Note: the PDK is modified. The flow below ran on ASAP7 with modified .lib files, in which the cells' delays, pin capacitances and power were randomly rescaled. The results are therefore not those of the original ASAP7. The other PDK files (.lef, .gds, wire RC) are unchanged.

<file path="src/rtl/dlx_hazard_pkg.sv">
// dlx_hazard_pkg: shared state encoding and constants for the DLX hazard unit
package dlx_hazard_pkg;
  typedef enum logic {HZ_IDLE, HZ_LOAD_STALL} hz_state_e;
  localparam int REG_ZERO = 0;
  localparam int STALL_W = 4;
endpackage

</file>
<file path="src/rtl/hazard_detection_unit_if.sv">
// hazard_detection_unit_if: ID/EX hazard inputs and pipeline stall/flush controls
interface hazard_detection_unit_if #(
  parameter int REG_ADDR_WIDTH = 5,
  parameter int CNT_WIDTH = 16
) ();
  logic [REG_ADDR_WIDTH-1:0] id_read_address1, id_read_address2, ex_reg_wr_addr;
  logic id_uses_rs1, id_uses_rs2, ex_reg_wr_en, ex_mem_data_rd_en;
  logic ex_branch_taken, ex_jump_taken, cnt_clr;
  logic pc_stall, if_id_stall, if_id_flush, id_ex_flush, hazard_busy;
  logic [CNT_WIDTH-1:0] stall_count, flush_count;
  modport master (
    output id_read_address1, id_read_address2, ex_reg_wr_addr, id_uses_rs1, id_uses_rs2,
           ex_reg_wr_en, ex_mem_data_rd_en, ex_branch_taken, ex_jump_taken, cnt_clr,
    input  pc_stall, if_id_stall, if_id_flush, id_ex_flush, hazard_busy, stall_count, flush_count
  );
  modport slave (
    input  id_read_address1, id_read_address2, ex_reg_wr_addr, id_uses_rs1, id_uses_rs2,
           ex_reg_wr_en, ex_mem_data_rd_en, ex_branch_taken, ex_jump_taken, cnt_clr,
    output pc_stall, if_id_stall, if_id_flush, id_ex_flush, hazard_busy, stall_count, flush_count
  );
endinterface

</file>
<file path="src/rtl/sat_counter.sv">
// sat_counter: event counter that saturates at all-ones, clear wins over increment
module sat_counter #(
  parameter int WIDTH = 16
) (
  input  logic             clk,
  input  logic             rst_n,
  input  logic             clr,
  input  logic             inc,
  output logic [WIDTH-1:0] count
);
  logic [WIDTH-1:0] count_q, count_d;
  always_comb count_d = clr ? '0 : (inc && !(&count_q)) ? count_q + 1'b1 : count_q;
  always_ff @(posedge clk or negedge rst_n)
    if (!rst_n) count_q <= '0;
    else        count_q <= count_d;
  assign count = count_q;
endmodule

</file>
<file path="src/rtl/hazard_detection_unit.sv">
// hazard_detection_unit: load-use stall and branch/jump flush control for the DLX decode stage
module hazard_detection_unit
  import dlx_hazard_pkg::*;
#(
  parameter int REG_ADDR_WIDTH = 5,
  parameter int LOAD_STALL_CYCLES = 1,
  parameter int CNT_WIDTH = 16
) (
  input logic clk,
  input logic rst_n,
  hazard_detection_unit_if.slave hz
);
  hz_state_e state_q, state_d;
  logic [STALL_W-1:0] rem_q, rem_d;
  logic load_hazard, redirect, stall, flush, busy, inc_stall, inc_flush;
  assign load_hazard = hz.ex_mem_data_rd_en && hz.ex_reg_wr_en &&
                       (hz.ex_reg_wr_addr != REG_ADDR_WIDTH'(REG_ZERO)) &&
                       ((hz.id_uses_rs1 && hz.id_read_address1 == hz.ex_reg_wr_addr) ||
                        (hz.id_uses_rs2 && hz.id_read_address2 == hz.ex_reg_wr_addr));
  assign redirect = hz.ex_branch_taken || hz.ex_jump_taken;
  assign busy = state_q == HZ_LOAD_STALL;
  always_comb begin
    state_d = state_q;
    rem_d = rem_q;
    stall = 1'b0;
    flush = 1'b0;
    inc_stall = 1'b0;
    inc_flush = 1'b0;
    if (redirect) begin
      flush = 1'b1;
      inc_flush = 1'b1;
      state_d = HZ_IDLE;
      rem_d = '0;
    end else if (busy) begin
      // EX only holds bubbles here, so the hazard is not re-checked
      stall = 1'b1;
      rem_d = rem_q - 1'b1;
      state_d = (rem_q <= STALL_W'(1)) ? HZ_IDLE : HZ_LOAD_STALL;
    end else if (load_hazard) begin
      stall = 1'b1;
      inc_stall = 1'b1;
      rem_d = STALL_W'(LOAD_STALL_CYCLES - 1);
      state_d = (LOAD_STALL_CYCLES > 1) ? HZ_LOAD_STALL : HZ_IDLE;
    end
  end
  always_ff @(posedge clk or negedge rst_n)
    if (!rst_n) begin
      state_q <= HZ_IDLE;
      rem_q <= '0;
    end else begin
      state_q <= state_d;
      rem_q <= rem_d;
    end
  // controls are forced low while the surrounding pipe is held in reset
  assign hz.pc_stall = rst_n && stall;
  assign hz.if_id_stall = rst_n && stall;
  assign hz.if_id_flush = rst_n && flush;
  assign hz.id_ex_flush = rst_n && (stall || flush);
  assign hz.hazard_busy = rst_n && busy;
  sat_counter #(.WIDTH(CNT_WIDTH)) u_stall_cnt (
    .clk(clk), .rst_n(rst_n), .clr(hz.cnt_clr), .inc(inc_stall), .count(hz.stall_count)
  );
  sat_counter #(.WIDTH(CNT_WIDTH)) u_flush_cnt (
    .clk(clk), .rst_n(rst_n), .clr(hz.cnt_clr), .inc(inc_flush), .count(hz.flush_count)
  );
endmodule
</file>
<file path="src/flat_wrapper.sv">
// flat-port wrapper written by rule: the top's interface ports become plain ports
module hazard_detection_unit_flat import dlx_hazard_pkg::*;
#(
  parameter int REG_ADDR_WIDTH = 5,
  parameter int LOAD_STALL_CYCLES = 1,
  parameter int CNT_WIDTH = 16
)
  (clk, rst_n, hz_id_read_address1, hz_id_read_address2, hz_ex_reg_wr_addr, hz_id_uses_rs1, hz_id_uses_rs2, hz_ex_reg_wr_en, hz_ex_mem_data_rd_en, hz_ex_branch_taken, hz_ex_jump_taken, hz_cnt_clr, hz_pc_stall, hz_if_id_stall, hz_if_id_flush, hz_id_ex_flush, hz_hazard_busy, hz_stall_count, hz_flush_count);
  hazard_detection_unit_if #(.REG_ADDR_WIDTH(REG_ADDR_WIDTH), .CNT_WIDTH(CNT_WIDTH)) hz_i ();
  input logic clk;
  input logic rst_n;
  input wire logic [$bits(hz_i.id_read_address1)-1:0] hz_id_read_address1;
  input wire logic [$bits(hz_i.id_read_address2)-1:0] hz_id_read_address2;
  input wire logic [$bits(hz_i.ex_reg_wr_addr)-1:0] hz_ex_reg_wr_addr;
  input wire logic [$bits(hz_i.id_uses_rs1)-1:0] hz_id_uses_rs1;
  input wire logic [$bits(hz_i.id_uses_rs2)-1:0] hz_id_uses_rs2;
  input wire logic [$bits(hz_i.ex_reg_wr_en)-1:0] hz_ex_reg_wr_en;
  input wire logic [$bits(hz_i.ex_mem_data_rd_en)-1:0] hz_ex_mem_data_rd_en;
  input wire logic [$bits(hz_i.ex_branch_taken)-1:0] hz_ex_branch_taken;
  input wire logic [$bits(hz_i.ex_jump_taken)-1:0] hz_ex_jump_taken;
  input wire logic [$bits(hz_i.cnt_clr)-1:0] hz_cnt_clr;
  output wire logic [$bits(hz_i.pc_stall)-1:0] hz_pc_stall;
  output wire logic [$bits(hz_i.if_id_stall)-1:0] hz_if_id_stall;
  output wire logic [$bits(hz_i.if_id_flush)-1:0] hz_if_id_flush;
  output wire logic [$bits(hz_i.id_ex_flush)-1:0] hz_id_ex_flush;
  output wire logic [$bits(hz_i.hazard_busy)-1:0] hz_hazard_busy;
  output wire logic [$bits(hz_i.stall_count)-1:0] hz_stall_count;
  output wire logic [$bits(hz_i.flush_count)-1:0] hz_flush_count;
  assign hz_i.id_read_address1 = hz_id_read_address1;
  assign hz_i.id_read_address2 = hz_id_read_address2;
  assign hz_i.ex_reg_wr_addr = hz_ex_reg_wr_addr;
  assign hz_i.id_uses_rs1 = hz_id_uses_rs1;
  assign hz_i.id_uses_rs2 = hz_id_uses_rs2;
  assign hz_i.ex_reg_wr_en = hz_ex_reg_wr_en;
  assign hz_i.ex_mem_data_rd_en = hz_ex_mem_data_rd_en;
  assign hz_i.ex_branch_taken = hz_ex_branch_taken;
  assign hz_i.ex_jump_taken = hz_ex_jump_taken;
  assign hz_i.cnt_clr = hz_cnt_clr;
  assign hz_pc_stall = hz_i.pc_stall;
  assign hz_if_id_stall = hz_i.if_id_stall;
  assign hz_if_id_flush = hz_i.if_id_flush;
  assign hz_id_ex_flush = hz_i.id_ex_flush;
  assign hz_hazard_busy = hz_i.hazard_busy;
  assign hz_stall_count = hz_i.stall_count;
  assign hz_flush_count = hz_i.flush_count;
  hazard_detection_unit #(.REG_ADDR_WIDTH(REG_ADDR_WIDTH), .LOAD_STALL_CYCLES(LOAD_STALL_CYCLES), .CNT_WIDTH(CNT_WIDTH)) u_core (.clk(clk), .rst_n(rst_n), .hz(hz_i));
endmodule
</file>
<file path="config.mk">
export PLATFORM = asap7
export DESIGN_NAME = hazard_detection_unit_flat
export DESIGN_NICKNAME = d
export VERILOG_FILES = /design/src/rtl/dlx_hazard_pkg.sv /design/src/rtl/hazard_detection_unit_if.sv /design/src/rtl/sat_counter.sv /design/src/rtl/hazard_detection_unit.sv /design/src/flat_wrapper.sv
export SDC_FILE = /design/constraint.sdc
export NUM_CORES = 1
export LEC_CHECK = 0
export ABC_CLOCK_PERIOD_IN_PS = 190
export BC_NLDM_LIB_FILES = /design/modified/asap7sc7p5t_AO_RVT_FF_nldm_211120.lib /design/modified/asap7sc7p5t_INVBUF_RVT_FF_nldm_220122.lib /design/modified/asap7sc7p5t_OA_RVT_FF_nldm_211120.lib /design/modified/asap7sc7p5t_SIMPLE_RVT_FF_nldm_211120.lib /design/modified/asap7sc7p5t_SEQ_RVT_FF_nldm_220123.lib
export BUFFER_PORTS_ARGS = -buffer_cell BUFx2_ASAP7_75t_R
export CORE_AREA = 1.2 1.2 14.1 7.9
export CORNER = BC
export DETAILED_ROUTE_END_ITERATION = 7
export DIE_AREA = 0 0 15.3 9.1
export MAX_ROUTING_LAYER = M5
export SLEW_MARGIN = 40
export SYNTH_ARGS = -nofsm -noshare
export SYNTH_HDL_FRONTEND = slang
export SYNTH_SLANG_ARGS = --single-unit
</file>
<file path="constraint.sdc">
# times in ps, capacitances in fF
create_clock -name clk -period 190 [get_ports clk]
set_input_delay 19 -clock clk [delete_from_list [all_inputs] [get_ports clk]]
set_output_delay 19 -clock clk [all_outputs]
set_load 0.5 [all_outputs]
</file>
<file path="asap7_excerpts/config.mk">
# Some lines of asap7/config.mk
# The design's config.mk overrides what is set with ?=.
export DONT_USE_CELLS          = *x1p*_ASAP7* *xp*_ASAP7*
export DONT_USE_CELLS          += SDF* ICG*
export MIN_ROUTING_LAYER       ?= M2
export MIN_CLK_ROUTING_LAYER   ?= M4
export MAX_ROUTING_LAYER       ?= M7
</file>
<file path="asap7_excerpts/tech.lef">
# Some lines of asap7/lef/asap7_tech_1x_201209.lef
LAYER M2
  TYPE ROUTING ;
  DIRECTION HORIZONTAL ;
  WIDTH 0.018 ;
  PITCH 0.045 0.036 ;
END M2
LAYER M3
  TYPE ROUTING ;
  DIRECTION VERTICAL ;
  PITCH 0.036 ;
  WIDTH 0.018 ;
END M3
LAYER M4
  TYPE ROUTING ;
  DIRECTION HORIZONTAL ;
  PITCH 0.048 ;
  WIDTH 0.024 ;
END M4
LAYER M5
  TYPE ROUTING ;
  DIRECTION VERTICAL ;
  PITCH 0.048 ;
  WIDTH 0.024 ;
END M5
LAYER M6
  TYPE ROUTING ;
  DIRECTION HORIZONTAL ;
  PITCH 0.064 ;
  WIDTH 0.032 ;
END M6
LAYER M7
  TYPE ROUTING ;
  DIRECTION VERTICAL ;
  PITCH 0.064 ;
  WIDTH 0.032 ;
  TYPE ROUTING ;
  DIRECTION VERTICAL ;
END M7
# Some lines of asap7/lef/asap7sc7p5t_28_R_1x_220121a.lef
SITE asap7sc7p5t
  CLASS CORE ;
  SIZE 0.054 BY 0.270 ;
END asap7sc7p5t
</file>
<file path="asap7_excerpts/setRC.tcl">
# Some lines of asap7/setRC.tcl
# Resistance in kohm and capacitance in fF, per um of wire. Final timing uses extracted values instead.
set_layer_rc -layer M2 -resistance 4.62311E-02 -capacitance 1.84542E-01
set_layer_rc -layer M3 -resistance 3.63251E-02 -capacitance 1.53955E-01
set_layer_rc -layer M4 -resistance 2.03083E-02 -capacitance 1.89434E-01
set_layer_rc -layer M5 -resistance 1.93005E-02 -capacitance 1.71593E-01
set_layer_rc -layer M6 -resistance 1.18619E-02 -capacitance 1.76146E-01
set_layer_rc -layer M7 -resistance 1.25311E-02 -capacitance 1.47030E-01
set_wire_rc -signal -resistance 3.23151E-02 -capacitance 1.73323E-01
set_wire_rc -clock -resistance 5.13971E-02 -capacitance 1.44549E-01
</file>
<file path="asap7_excerpts/modified/cells.lib">
/* Modified .lib (not the original ASAP7 values) */
/* An excerpt, not the whole library; the values are the modified ones that the flow read. Cells:
   for some kinds of gate, the type with the most total area after synthesis. Some cells of the
   worst setup path after layout are included. Some of that path's arcs have their delay table, with
   only the index points near the path's slews and loads. Further tables are examples, with their
   first few index points only. All files have the units and conditions of the first. Everything
   else is left out. */
/* /design/modified/asap7sc7p5t_AO_RVT_FF_nldm_211120.lib (modified) */
library (asap7sc7p5t_AO_RVT_FF_nldm_211120) {
  delay_model : table_lookup;
  capacitive_load_unit (1,ff);
  leakage_power_unit : "1pW";
  time_unit : "1ps";
  voltage_unit : "1V";
  nom_voltage : 0.77;
  lu_table_template (delay_template_7x7_x1) {
    variable_1 : input_net_transition;
    variable_2 : total_output_net_capacitance;
  }
  cell (AO21x1_ASAP7_75t_R) {
    area : 0.08748;
    leakage_power () {
      value : 89.3965;
    }
    pin (Y) {
      direction : output;
      function : "(A1 * A2) + (B)";
      timing () {
        related_pin : "A1";
        timing_sense : positive_unate;
        timing_type : combinational;
        cell_rise (delay_template_7x7_x1) {
          index_1 ("5, 10, 20");
          index_2 ("0.72, 1.44, 2.88");
          values ( \
            "6.64497, 7.87082, 10.0665", \
            "7.11812, 8.34597, 10.5387", \
            "7.9015, 9.15181, 11.3679" \
          );
        }
      }
    }
    pin (A1) {
      direction : input;
      capacitance : 0.73781;
      rise_capacitance : 0.73781;
      fall_capacitance : 0.7278;
    }
    pin (A2) {
      direction : input;
      capacitance : 0.754666;
      rise_capacitance : 0.754666;
      fall_capacitance : 0.754461;
    }
    pin (B) {
      direction : input;
      capacitance : 0.755011;
      rise_capacitance : 0.745913;
      fall_capacitance : 0.755011;
    }
  }
}
/* /design/modified/asap7sc7p5t_INVBUF_RVT_FF_nldm_220122.lib (modified) */
library (asap7sc7p5t_INVBUF_RVT_FF_nldm_211120) {
  lu_table_template (delay_template_7x7_x1) {
    variable_1 : input_net_transition;
    variable_2 : total_output_net_capacitance;
  }
  cell (BUFx3_ASAP7_75t_R) {
    area : 0.08748;
    leakage_power () {
      value : 122.637;
    }
    pin (Y) {
      direction : output;
      function : "A";
      timing () {
        related_pin : "A";
        timing_sense : positive_unate;
        timing_type : combinational;
        cell_rise (delay_template_7x7_x1) {
          index_1 ("5, 10");
          index_2 ("1.44, 2.88");
          values ( \
            "7.19144, 8.22783", \
            "8.13924, 9.16211" \
          );
        }
      }
    }
    pin (A) {
      direction : input;
      capacitance : 0.866891;
      rise_capacitance : 0.866708;
      fall_capacitance : 0.866891;
    }
  }
  cell (INVx1_ASAP7_75t_R) {
    area : 0.04374;
    leakage_power () {
      value : 37.5086;
    }
    pin (Y) {
      direction : output;
      function : "!A";
      timing () {
        related_pin : "A";
        timing_sense : negative_unate;
        timing_type : combinational;
        cell_rise (delay_template_7x7_x1) {
          index_1 ("5, 10");
          index_2 ("0.72, 1.44, 2.88");
          values ( \
            "4.32437, 5.96865, 9.18842", \
            "5.55498, 7.36882, 10.5741" \
          );
        }
      }
    }
    pin (A) {
      direction : input;
      capacitance : 0.854645;
      rise_capacitance : 0.854598;
      fall_capacitance : 0.854645;
    }
  }
}
/* /design/modified/asap7sc7p5t_OA_RVT_FF_nldm_211120.lib (modified) */
library (asap7sc7p5t_OA_RVT_FF_nldm_211120) {
  lu_table_template (delay_template_7x7_x1) {
    variable_1 : input_net_transition;
    variable_2 : total_output_net_capacitance;
  }
  cell (OA21x2_ASAP7_75t_R) {
    area : 0.10206;
    leakage_power () {
      value : 153.911;
    }
    pin (Y) {
      direction : output;
      function : "(A1 * B) + (A2 * B)";
      timing () {
        related_pin : "A1";
        timing_sense : positive_unate;
        timing_type : combinational;
        cell_rise (delay_template_7x7_x1) {
          index_1 ("5, 10");
          index_2 ("1.44, 2.88, 5.76");
          values ( \
            "13.7287, 15.95, 19.7548", \
            "15.0115, 17.2333, 21.0352" \
          );
        }
      }
    }
    pin (A1) {
      direction : input;
      capacitance : 0.760579;
      rise_capacitance : 0.750448;
      fall_capacitance : 0.760579;
    }
    pin (A2) {
      direction : input;
      capacitance : 0.797643;
      rise_capacitance : 0.797643;
      fall_capacitance : 0.797558;
    }
    pin (B) {
      direction : input;
      capacitance : 0.782675;
      rise_capacitance : 0.782675;
      fall_capacitance : 0.77398;
    }
  }
}
/* /design/modified/asap7sc7p5t_SIMPLE_RVT_FF_nldm_211120.lib (modified) */
library (asap7sc7p5t_SIMPLE_RVT_FF_nldm_250407) {
  lu_table_template (delay_template_7x7) {
    variable_1 : input_net_transition;
    variable_2 : total_output_net_capacitance;
  }
  power_lut_template (power_template_7x7) {
    variable_1 : input_transition_time;
    variable_2 : total_output_net_capacitance;
  }
  cell (AND3x1_ASAP7_75t_R) {
    area : 0.08748;
    cell_leakage_power : 74.7995;
    leakage_power () {
      value : 74.7995;
    }
    pin (Y) {
      direction : output;
      function : "(A * B * C)";
      timing () {
        related_pin : "B";
        timing_sense : positive_unate;
        timing_type : combinational;
        cell_rise (delay_template_7x7) {
          index_1 ("5, 10");
          index_2 ("0.72, 1.44, 2.88");
          values ( \
            "10.5667, 12.2075, 15.0103", \
            "11.1627, 12.7988, 15.6044" \
          );
        }
      }
      internal_power () {
        related_pin : "C";
        rise_power (power_template_7x7) {
          index_1 ("5, 10, 20");
          index_2 ("0.72, 1.44");
          values ( \
            "0.383852, 0.394277", \
            "0.372534, 0.382846", \
            "0.362032, 0.368778" \
          );
        }
      }
    }
    pin (A) {
      direction : input;
      capacitance : 0.574923;
      rise_capacitance : 0.574131;
      fall_capacitance : 0.574923;
    }
    pin (B) {
      direction : input;
      capacitance : 0.538953;
      rise_capacitance : 0.538953;
      fall_capacitance : 0.529123;
    }
    pin (C) {
      direction : input;
      capacitance : 0.567967;
      rise_capacitance : 0.567967;
      fall_capacitance : 0.557461;
    }
  }
  cell (NAND2x1_ASAP7_75t_R) {
    area : 0.08748;
    cell_leakage_power : 96.3901;
    leakage_power () {
      value : 96.3901;
    }
    pin (Y) {
      direction : output;
      function : "(!A) + (!B)";
    }
    pin (A) {
      direction : input;
      capacitance : 1.35951;
      rise_capacitance : 1.35951;
      fall_capacitance : 1.31709;
    }
    pin (B) {
      direction : input;
      capacitance : 1.36149;
      rise_capacitance : 1.35946;
      fall_capacitance : 1.36149;
    }
  }
  cell (NAND3x2_ASAP7_75t_R) {
    area : 0.2916;
    pin (Y) {
      direction : output;
      function : "(!A) + (!B) + (!C)";
      timing () {
        related_pin : "B";
        timing_sense : negative_unate;
        timing_type : combinational;
        cell_rise (delay_template_7x7) {
          index_1 ("10, 20");
          index_2 ("5.76, 11.52");
          values ( \
            "10.6565, 15.5427", \
            "12.7365, 17.6371" \
          );
        }
      }
    }
    pin (A) {
      direction : input;
      capacitance : 3.64279;
      rise_capacitance : 3.63001;
      fall_capacitance : 3.64279;
    }
    pin (B) {
      direction : input;
      capacitance : 3.55438;
      rise_capacitance : 3.55438;
      fall_capacitance : 3.44127;
    }
    pin (C) {
      direction : input;
      capacitance : 3.2978;
      rise_capacitance : 3.2978;
      fall_capacitance : 3.17524;
    }
  }
  cell (NOR2x1_ASAP7_75t_R) {
    area : 0.08748;
    cell_leakage_power : 49.084;
    leakage_power () {
      value : 49.084;
    }
    pin (Y) {
      direction : output;
      function : "(!A * !B)";
      timing () {
        related_pin : "A";
        timing_sense : negative_unate;
        timing_type : combinational;
        cell_rise (delay_template_7x7) {
          index_1 ("5, 10, 20");
          index_2 ("0.72, 1.44");
          values ( \
            "6.0407, 7.72253", \
            "7.12574, 8.86125", \
            "8.52362, 10.5928" \
          );
        }
      }
    }
    pin (A) {
      direction : input;
      capacitance : 1.10033;
      rise_capacitance : 1.06328;
      fall_capacitance : 1.10033;
    }
    pin (B) {
      direction : input;
      capacitance : 1.11523;
      rise_capacitance : 1.11523;
      fall_capacitance : 1.11325;
    }
  }
  cell (OR3x4_ASAP7_75t_R) {
    area : 0.13122;
    pin (Y) {
      direction : output;
      function : "(A) + (B) + (C)";
      timing () {
        related_pin : "C";
        timing_sense : positive_unate;
        timing_type : combinational;
        cell_rise (delay_template_7x7) {
          index_1 ("20, 40");
          index_2 ("2.88, 5.76");
          values ( \
            "19.8749, 22.2532", \
            "24.4872, 26.9335" \
          );
        }
      }
    }
    pin (A) {
      direction : input;
      capacitance : 0.752614;
      rise_capacitance : 0.752614;
      fall_capacitance : 0.751565;
    }
    pin (B) {
      direction : input;
      capacitance : 0.705306;
      rise_capacitance : 0.691532;
      fall_capacitance : 0.705306;
    }
    pin (C) {
      direction : input;
      capacitance : 0.738615;
      rise_capacitance : 0.724115;
      fall_capacitance : 0.738615;
    }
  }
  cell (OR4x1_ASAP7_75t_R) {
    area : 0.10206;
    cell_leakage_power : 72.3875;
    leakage_power () {
      value : 72.3875;
    }
    pin (Y) {
      direction : output;
      function : "(A) + (B) + (C) + (D)";
    }
    pin (A) {
      direction : input;
      capacitance : 0.755469;
      rise_capacitance : 0.755469;
      fall_capacitance : 0.753687;
    }
    pin (B) {
      direction : input;
      capacitance : 0.705692;
      rise_capacitance : 0.692466;
      fall_capacitance : 0.705692;
    }
    pin (C) {
      direction : input;
      capacitance : 0.704184;
      rise_capacitance : 0.689616;
      fall_capacitance : 0.704184;
    }
    pin (D) {
      direction : input;
      capacitance : 0.725009;
      rise_capacitance : 0.709171;
      fall_capacitance : 0.725009;
    }
  }
  cell (TIEHIx1_ASAP7_75t_R) {
    area : 0.04374;
    cell_leakage_power : 1.53078;
    leakage_power () {
      value : 1.53078;
    }
    pin (H) {
      direction : output;
      function : "1";
    }
  }
  cell (XNOR2x2_ASAP7_75t_R) {
    area : 0.16038;
    cell_leakage_power : 209.936;
    leakage_power () {
      value : 209.936;
    }
    pin (Y) {
      direction : output;
      function : "(A * B) + (!A * !B)";
      timing () {
        related_pin : "A";
        timing_sense : non_unate;
        timing_type : combinational;
        cell_rise (delay_template_7x7) {
          index_1 ("5, 10, 20");
          index_2 ("1.44, 2.88");
          values ( \
            "13.6853, 15.1818", \
            "14.4479, 15.9479", \
            "15.7825, 17.2806" \
          );
        }
      }
      internal_power () {
        related_pin : "B";
        rise_power (power_template_7x7) {
          index_1 ("5, 10");
          index_2 ("1.44, 2.88");
          values ( \
            "1.37095, 1.39258", \
            "1.35785, 1.37819" \
          );
        }
      }
    }
    pin (A) {
      direction : input;
      capacitance : 1.12553;
      rise_capacitance : 1.11886;
      fall_capacitance : 1.12553;
    }
    pin (B) {
      direction : input;
      capacitance : 1.05491;
      rise_capacitance : 1.05491;
      fall_capacitance : 0.954946;
    }
  }
}
/* /design/modified/asap7sc7p5t_SEQ_RVT_FF_nldm_220123.lib (modified) */
library (asap7sc7p5t_SEQ_RVT_FF_nldm_220123) {
  lu_table_template (delay_template_7x7) {
    variable_1 : input_net_transition;
    variable_2 : total_output_net_capacitance;
  }
  power_lut_template (passive_power_template_7x1) {
    variable_1 : input_transition_time;
  }
  cell (DFFASRHQNx1_ASAP7_75t_R) {
    area : 0.37908;
    leakage_power () {
      value : 211.645;
    }
    pin (QN) {
      direction : output;
      function : "IQN";
      timing () {
        related_pin : "CLK";
        timing_sense : non_unate;
        timing_type : rising_edge;
        cell_fall (delay_template_7x7) {
          index_1 ("10, 20, 40");
          index_2 ("1.44, 2.88, 5.76");
          values ( \
            "26.8659, 30.9085, 37.0719", \
            "28.6553, 32.7034, 38.8672", \
            "31.3092, 35.3515, 41.5203" \
          );
        }
      }
    }
    pin (CLK) {
      direction : input;
      capacitance : 0.503152;
      rise_capacitance : 0.503152;
      fall_capacitance : 0.502958;
      internal_power () {
        when : "(!D * !RESETN * !SETN * !QN)";
        rise_power (passive_power_template_7x1) {
          index_1 ("5, 10, 20");
          values ( \
            "0.32112, 0.316474, 0.311973" \
          );
        }
      }
    }
    pin (D) {
      direction : input;
      capacitance : 0.623429;
      rise_capacitance : 0.623429;
      fall_capacitance : 0.620511;
    }
    pin (RESETN) {
      direction : input;
      capacitance : 0.802909;
      rise_capacitance : 0.802909;
      fall_capacitance : 0.800303;
    }
    pin (SETN) {
      direction : input;
      capacitance : 1.16446;
      rise_capacitance : 1.16211;
      fall_capacitance : 1.16446;
    }
    ff (IQN,IQNN) {
      clear : "!SETN";
      clocked_on : "CLK";
      next_state : "!D";
      preset : "!RESETN";
    }
  }
}
</file>
(results with the modified .lib)
======== Word level (Yosys, flattened, before mapping) ========
Index checks and enable logic that the tools add are counted.
word-level totals
  register bits ........................... 37
  input port bits ......................... 24
  output and inout port bits .............. 37
  word-level logic and storage cells ...... 48
cells by class
  add/sub/neg operators ................... 3
  $lt $le $gt $ge ......................... 1
  equality and inequality tests ........... 2
  multiplexer cells ....................... 16
  reduce and logical (&&, ||, !) cells .... 22
operators by type and width
  cell                                                 count
  two-way mux 16 bit                                   4
  adder 16 x 1 -> 16 bit, second input constant        2
  AND reduction 16 bit                                 2
  two-way mux 4 bit                                    3
  logical AND 1 bit                                    11
  equality test 5 bit                                  2
  two-way mux 1 bit                                    9
  nonzero test 5 bit                                   1
  <= comparator 4 x 1 -> 1 bit, second input constant  1
  nonzero test 2 bit                                   2
  subtractor 4 x 1 -> 4 bit, second input constant     1
  logical OR 1 bit                                     3
  nonzero test 3 bit                                   1
  zero test 1 bit                                      2

======== Depth between registers and ports, before layout ========
  word-level depth ........................ 10
  depth in mapped cells ................... 8
  mapped depth without buffers ............ 6

======== Cells and area by module ========
A second synthesis with hierarchy kept.
second synthesis, totals
  cell total of the unflattened synthesis .. 243
  area, all modules ....................... 34.730 um2
by module, submodules not included
  module                 times used  cells an instance  area an instance (um2)  seq. area each (um2)
  sat_counter            2           93                 13.486                  6.065
  hazard_detection_unit  1           57                 7.757                   1.895

======== Worst setup path before layout ========
Ideal clock, no wire load.
  kind .................................... register to register
  start ................................... reg u_core.u_flush_cnt.count_q[0], in the netlist u_core.u_flush_cnt.count[0]
  end ..................................... reg u_core.u_flush_cnt.count_q[12], in the netlist u_core.u_flush_cnt.count[12]
  setup time .............................. 9.3 ps
  data arrival time ....................... 169.6 ps
  data required time ...................... 180.7 ps
  setup slack ............................. 11.0 ps
  cell stages (with the launch flop) ...... 7
  path buffers ............................ 0
  period minus slack after synthesis ...... 179.0 ps
  cells stage by stage .................... DFFASRHQNx1 -> OR4x2 -> OR4x2 -> OAI21x1 -> OR4x2 -> OR3x1 -> AND3x1
on the way
  cells in the longest elaborated chain, start to end .. 4
  elaborated cells between the ends (all ways) .. 7
  those cells by class .................... 1 x add/sub; 2 x mux; 4 x reduce/logical
ends and longest elaborated chain
  item                                                                            line               text
  from (decl)                                                                     sat_counter.sv:11  logic [WIDTH-1:0] count_q, count_d;
  from (signal assigned)                                                          sat_counter.sv:15  else count_q <= count_d;
  parallel branches: the longest is 4 deep, another holds adder 16 x 1 -> 16 bit  n/a
Several ways; the timed one is not identified. The select of a mux whose other input is x is not followed.
A chain may end at the register's enable or synchronous reset.

======== Worst setup path after layout ========
  start ................................... reg u_core.u_stall_cnt.count_q[7], in the netlist u_core.u_stall_cnt.count[7]
  end ..................................... reg u_core.u_stall_cnt.count_q[12], in the netlist u_core.u_stall_cnt.count[12]
on the way
  cells in the longest elaborated chain, start to end .. 4
  elaborated cells between the ends (all ways) .. 7
  those cells by class .................... 1 x add/sub; 2 x mux; 4 x reduce/logical
ends and longest elaborated chain
  item                                                                            line
  from (decl)                                                                     sat_counter.sv:11
  from (signal assigned)                                                          sat_counter.sv:15
  parallel branches: the longest is 4 deep, another holds adder 16 x 1 -> 16 bit  n/a
Several ways; the timed one is not identified. The select of a mux whose other input is x is not followed.

======== Cells and area after synthesis, for the excerpt's cell types ========
instances and area
  cell type                      count  total area (um2)
  DFFASRHQNx1                    37     14.026
  XNOR2x2                        15     2.406
  AND3x1                         26     2.274
  INVx1                          37     1.618
  NAND2x1                        13     1.137
  OA21x2                         11     1.123
  OR4x1                          9      0.919
  AO21x1                         7      0.612
  NOR2x1                         7      0.612
  OR3x4                          3      0.394
  BUFx3                          3      0.262
  TIEHIx1                        1      0.044
  types not in the excerpt (18)  66     7.100
  total                          235    32.528

======== Slew, load and delay along the final worst setup path ========
Extracted parasitics: loads include the wires, and delays are computed at the effective capacitance, not at the whole load.
launch
  kind .................................... register to register
  launch clock arrival .................... 25.7 ps
arcs
  cell type    pins     edges       input wire delay (ps)  input transition (ps)  output load (fF)  arc delay (ps)
  DFFASRHQNx1  CLK->QN  rise->fall  0.0                    10.6                   2.54              30.0
  OR4x2        D->Y     fall->fall  0.1                    16.3                   3.08              35.4
  OR4x1        B->Y     fall->fall  0.4                    16.0                   2.17              29.8
  OR3x2        C->Y     fall->fall  0.4                    17.2                   4.71              31.0
  NAND3x2      B->Y     fall->rise  0.4                    18.7                   9.82              15.2
  OR3x4        C->Y     rise->rise  2.2                    26.9                   0.62              19.6
  AND3x1       B->Y     rise->rise  0.0                    5.7                    0.71              10.6
at the end point
  data arrival time ....................... 200.8 ps
  data required time ...................... 206.3 ps
  setup slack ............................. 5.5 ps

(results with the modified .lib)
==> results.ini <==
[synthesis]
ys_types = 30
synth_cells = 235
synth-seq-cells = 37
synth-seq-area-share_pct = 43.1
synth_warnings = 1
syn_area_um2 = 32.5
avgSynthCellArea_um2 = 0.138

[timing]
worst_pin_slew_ps = 58.2
slew_viol_final = 0
holdWs_ps = 4.92
finClkSkew_ps = 1.78
slew_headroom_pct = 81.8
hold_viol_final = 0
rsz0062_at_grt = false
min_period_over_period_pct = 97.1
period_needed_ps = 185
setup_viol = 0
setup_tns_ps = 0
fmax_mhz = 5420

[worst_hold_path]
hp-class = in2async

[global_route]
grt_pass1_wl_mm = 1.15
grt_pass1_vias = 2433
grt_max_degree = 26
gr-total-overflow = 0
grt_usage_pct = 8.61

[critical_path]
ff2ff_setup_slack_ps = 5
cp.arrival_ps = 201
critPathKind = reg2reg
cp_max_fo = 10
end_kind = register
critPathLaunchType = register
crit_required_ps = 206

[drt]
routedWlPerCell_um = 1.74
via_per_inst = 6.29
first_pass_iters = 4
routed_wl_um = 703
dr_wl_m4_um = 86
num_vias = 2543
wl_m2_um = 331
route.m3.wl_um = 260
drtAntennaViolNets = 0
drc = 0
first_iter_violations = 26

[pwr]
power_leakage_uw = 0.0266
intPower_uw = 277
powerDensity_nw_per_um2 = 9780
switching_share_pct = 33.0
clockPowerShare_pct = 43.4
total_power_uw = 413
power_frac_comb_pct = 18.3
vdd_drop_max_uv = 3050
power_switching_uw = 136
p_seq_share_pct = 38.4

[place]
io_buffers = 60
dpl.hpwl_um = 582
place_congestion = 0.591

[clock_tree]
clkLatencyLatePin_ps = 26
cts_root_buf = BUFx4
clock-sinks = 37
htreeDepth = 2
cts_tree = done
cts_buffers = 5
clk_pin_slew_ps = 11
cts_setup_buffers = 0
clock_path_buffers = 2

[finish]
final_common_cell = BUFx2
area_delta_synth_final_pct = 29.9
n_fill_cell = 469
drive_gt1_share_pct = 43.0
layout_common_cells = BUFx2 (63), INVx1 (37), DFFASRHQNx1 (37), TIEHIx1 (37), AND3x1 (25)
layout.nets = 380
diodes = 0

[die]
io_pins = 61
design.die.area_um2 = 139
initial_core_util_pct = 39.1
core-area_um2 = 83.3
die_h_um = 9.10
rows = 24
die-width_um = 15.3

[status]
outcome = complete, no violations

[flow_run]
cap_violations = 0

## routing by layer
metal / vias to the layer above / GRT usage [%] / share of wire (%)
M3: 157 / 10.1 / 37
M5: 0 / 2.15 / 3.4
M7: - / - / 0
M6: 0 / - / 0
M2: 1360 / 17.1 / 47
M4: 31 / 3.31 / 12
M1: 995 / - / -
## power groups by stage
| stage | sequential (µW) | combinational (µW) | clock [µW] |
|---|---|---|---|
| 2_1_floorplan | 164 | 41.9 | 0 |
| 3_3_place_gp | 162 | 74.3 | 0 |
| 3_5_place_dp | 162 | 74.6 | 0 |
| 4_1_cts | 159 | 75.9 | 183 |
| 5_1_grt | 158 | 80.3 | 192 |
| 6_report | 159 | 75.5 | 179 |
## layout make-up
cell class                      instances  area, µm²  area share [%]
Tie cell                               37       1.62            3.83
Tap cell                               48       1.40            3.31
Timing Repair Buffer                   85       6.53            15.5
Inverter                               37       1.62            3.83
Clock buffer                            7      0.700            1.66
Multi-Input combinational cell        153       16.4            38.7
Sequential cell                        37       14.0            33.2
## through the flow
step	utilization [%]	std cells	worst slack, ps	area, µm²
global placement	49.5	395	3.53	41.3
global route	50.7	404	1.00	42.3
detailed placement	49.5	395	1.08	41.3
CTS	50.7	404	5.03	42.2
finish	50.7	404	5.47	42.3
floorplan	-	271	11.0	34.1
## repair_timing
item	4_1_cts	5_1_grt
gates resized for setup	1	1
hold endpoints to repair	15	0
endpoints found under the setup margin	1	1
hold buffers	2	0
## cell usage after synthesis
| cell type | n | area share [%] |
|---|---|---|
| OR4x2 | 5 | 1.8 |
| AND3x1 | 26 | 7.0 |
| DFFASRHQNx1 | 37 | 43 |
| OR3x2 | 1 | 0.31 |
| OR4x1 | 9 | 2.8 |
| INVx1 | 37 | 5.0 |
| BUFx3 | 3 | 0.81 |
| AO31x2 | 1 | 0.72 |
| TIEHIx1 | 1 | 0.13 |
| BUFx2 | 3 | 0.67 |
| AO32x1 | 1 | 0.36 |
| AOI21x1 | 3 | 1.1 |
| AND2x2 | 11 | 3.0 |
| NAND2x1 | 13 | 3.5 |
| XNOR2x2 | 15 | 7.4 |
| OA211x2 | 4 | 1.4 |
| BUFx6f | 1 | 0.45 |
| OA21x2 | 11 | 3.5 |
| OR3x1 | 10 | 2.7 |
| AO21x1 | 7 | 1.9 |
| AND4x1 | 2 | 0.63 |
| OR2x2 | 8 | 2.2 |
| AND5x1 | 1 | 0.36 |
| OR5x1 | 2 | 0.72 |
| NAND3x1 | 1 | 0.49 |
| OAI21x1 | 7 | 2.5 |
| NOR2x1 | 7 | 1.9 |
| OR3x4 | 3 | 1.2 |
| OAI22x1 | 2 | 0.90 |
| AOI211x1 | 3 | 1.6 |
## final timing paths
path                                         startpoint                      endpoint  cells after the start
min in group clk                             hz_cnt_clr   u_core.u_stall_cnt.count[9]                      3
max                         u_core.u_stall_cnt.count[7]  u_core.u_stall_cnt.count[12]                      6
max reg2reg                 u_core.u_stall_cnt.count[7]  u_core.u_stall_cnt.count[12]                      6
min                                               rst_n  u_core.u_flush_cnt.count[11]                      2
min reg2reg                u_core.u_flush_cnt.count[15]  u_core.u_flush_cnt.count[15]                      1
max in group asynchronous                         rst_n  u_core.u_stall_cnt.count[15]                      3
## worst max-delay path, cell delays in order (launching register included)
cell and delay (ps):
DFFASRHQNx1 30, OR4x2 35, OR4x1 30, OR3x2 31, NAND3x2 15, OR3x4 20
AND3x1 11
## state kept, by name, indices dropped and copies added, names as in the netlist
signal	flops
u_core.rem_q	4
u_core.busy	1
u_core.u_stall_cnt.count	16
u_core.u_flush_cnt.count	16
## kinds of logic after synthesis
family	after synthesis	share of synthesized area [%]
DFF	37	43.1
AOI/OAI and AO/OA	39	13.9
other	1	0.134
xor gates and xnor gates	15	7.40
and+or+nand+nor	99	28.5
buffers and inverters	44	6.90
(Power assumes the default switching activity.)
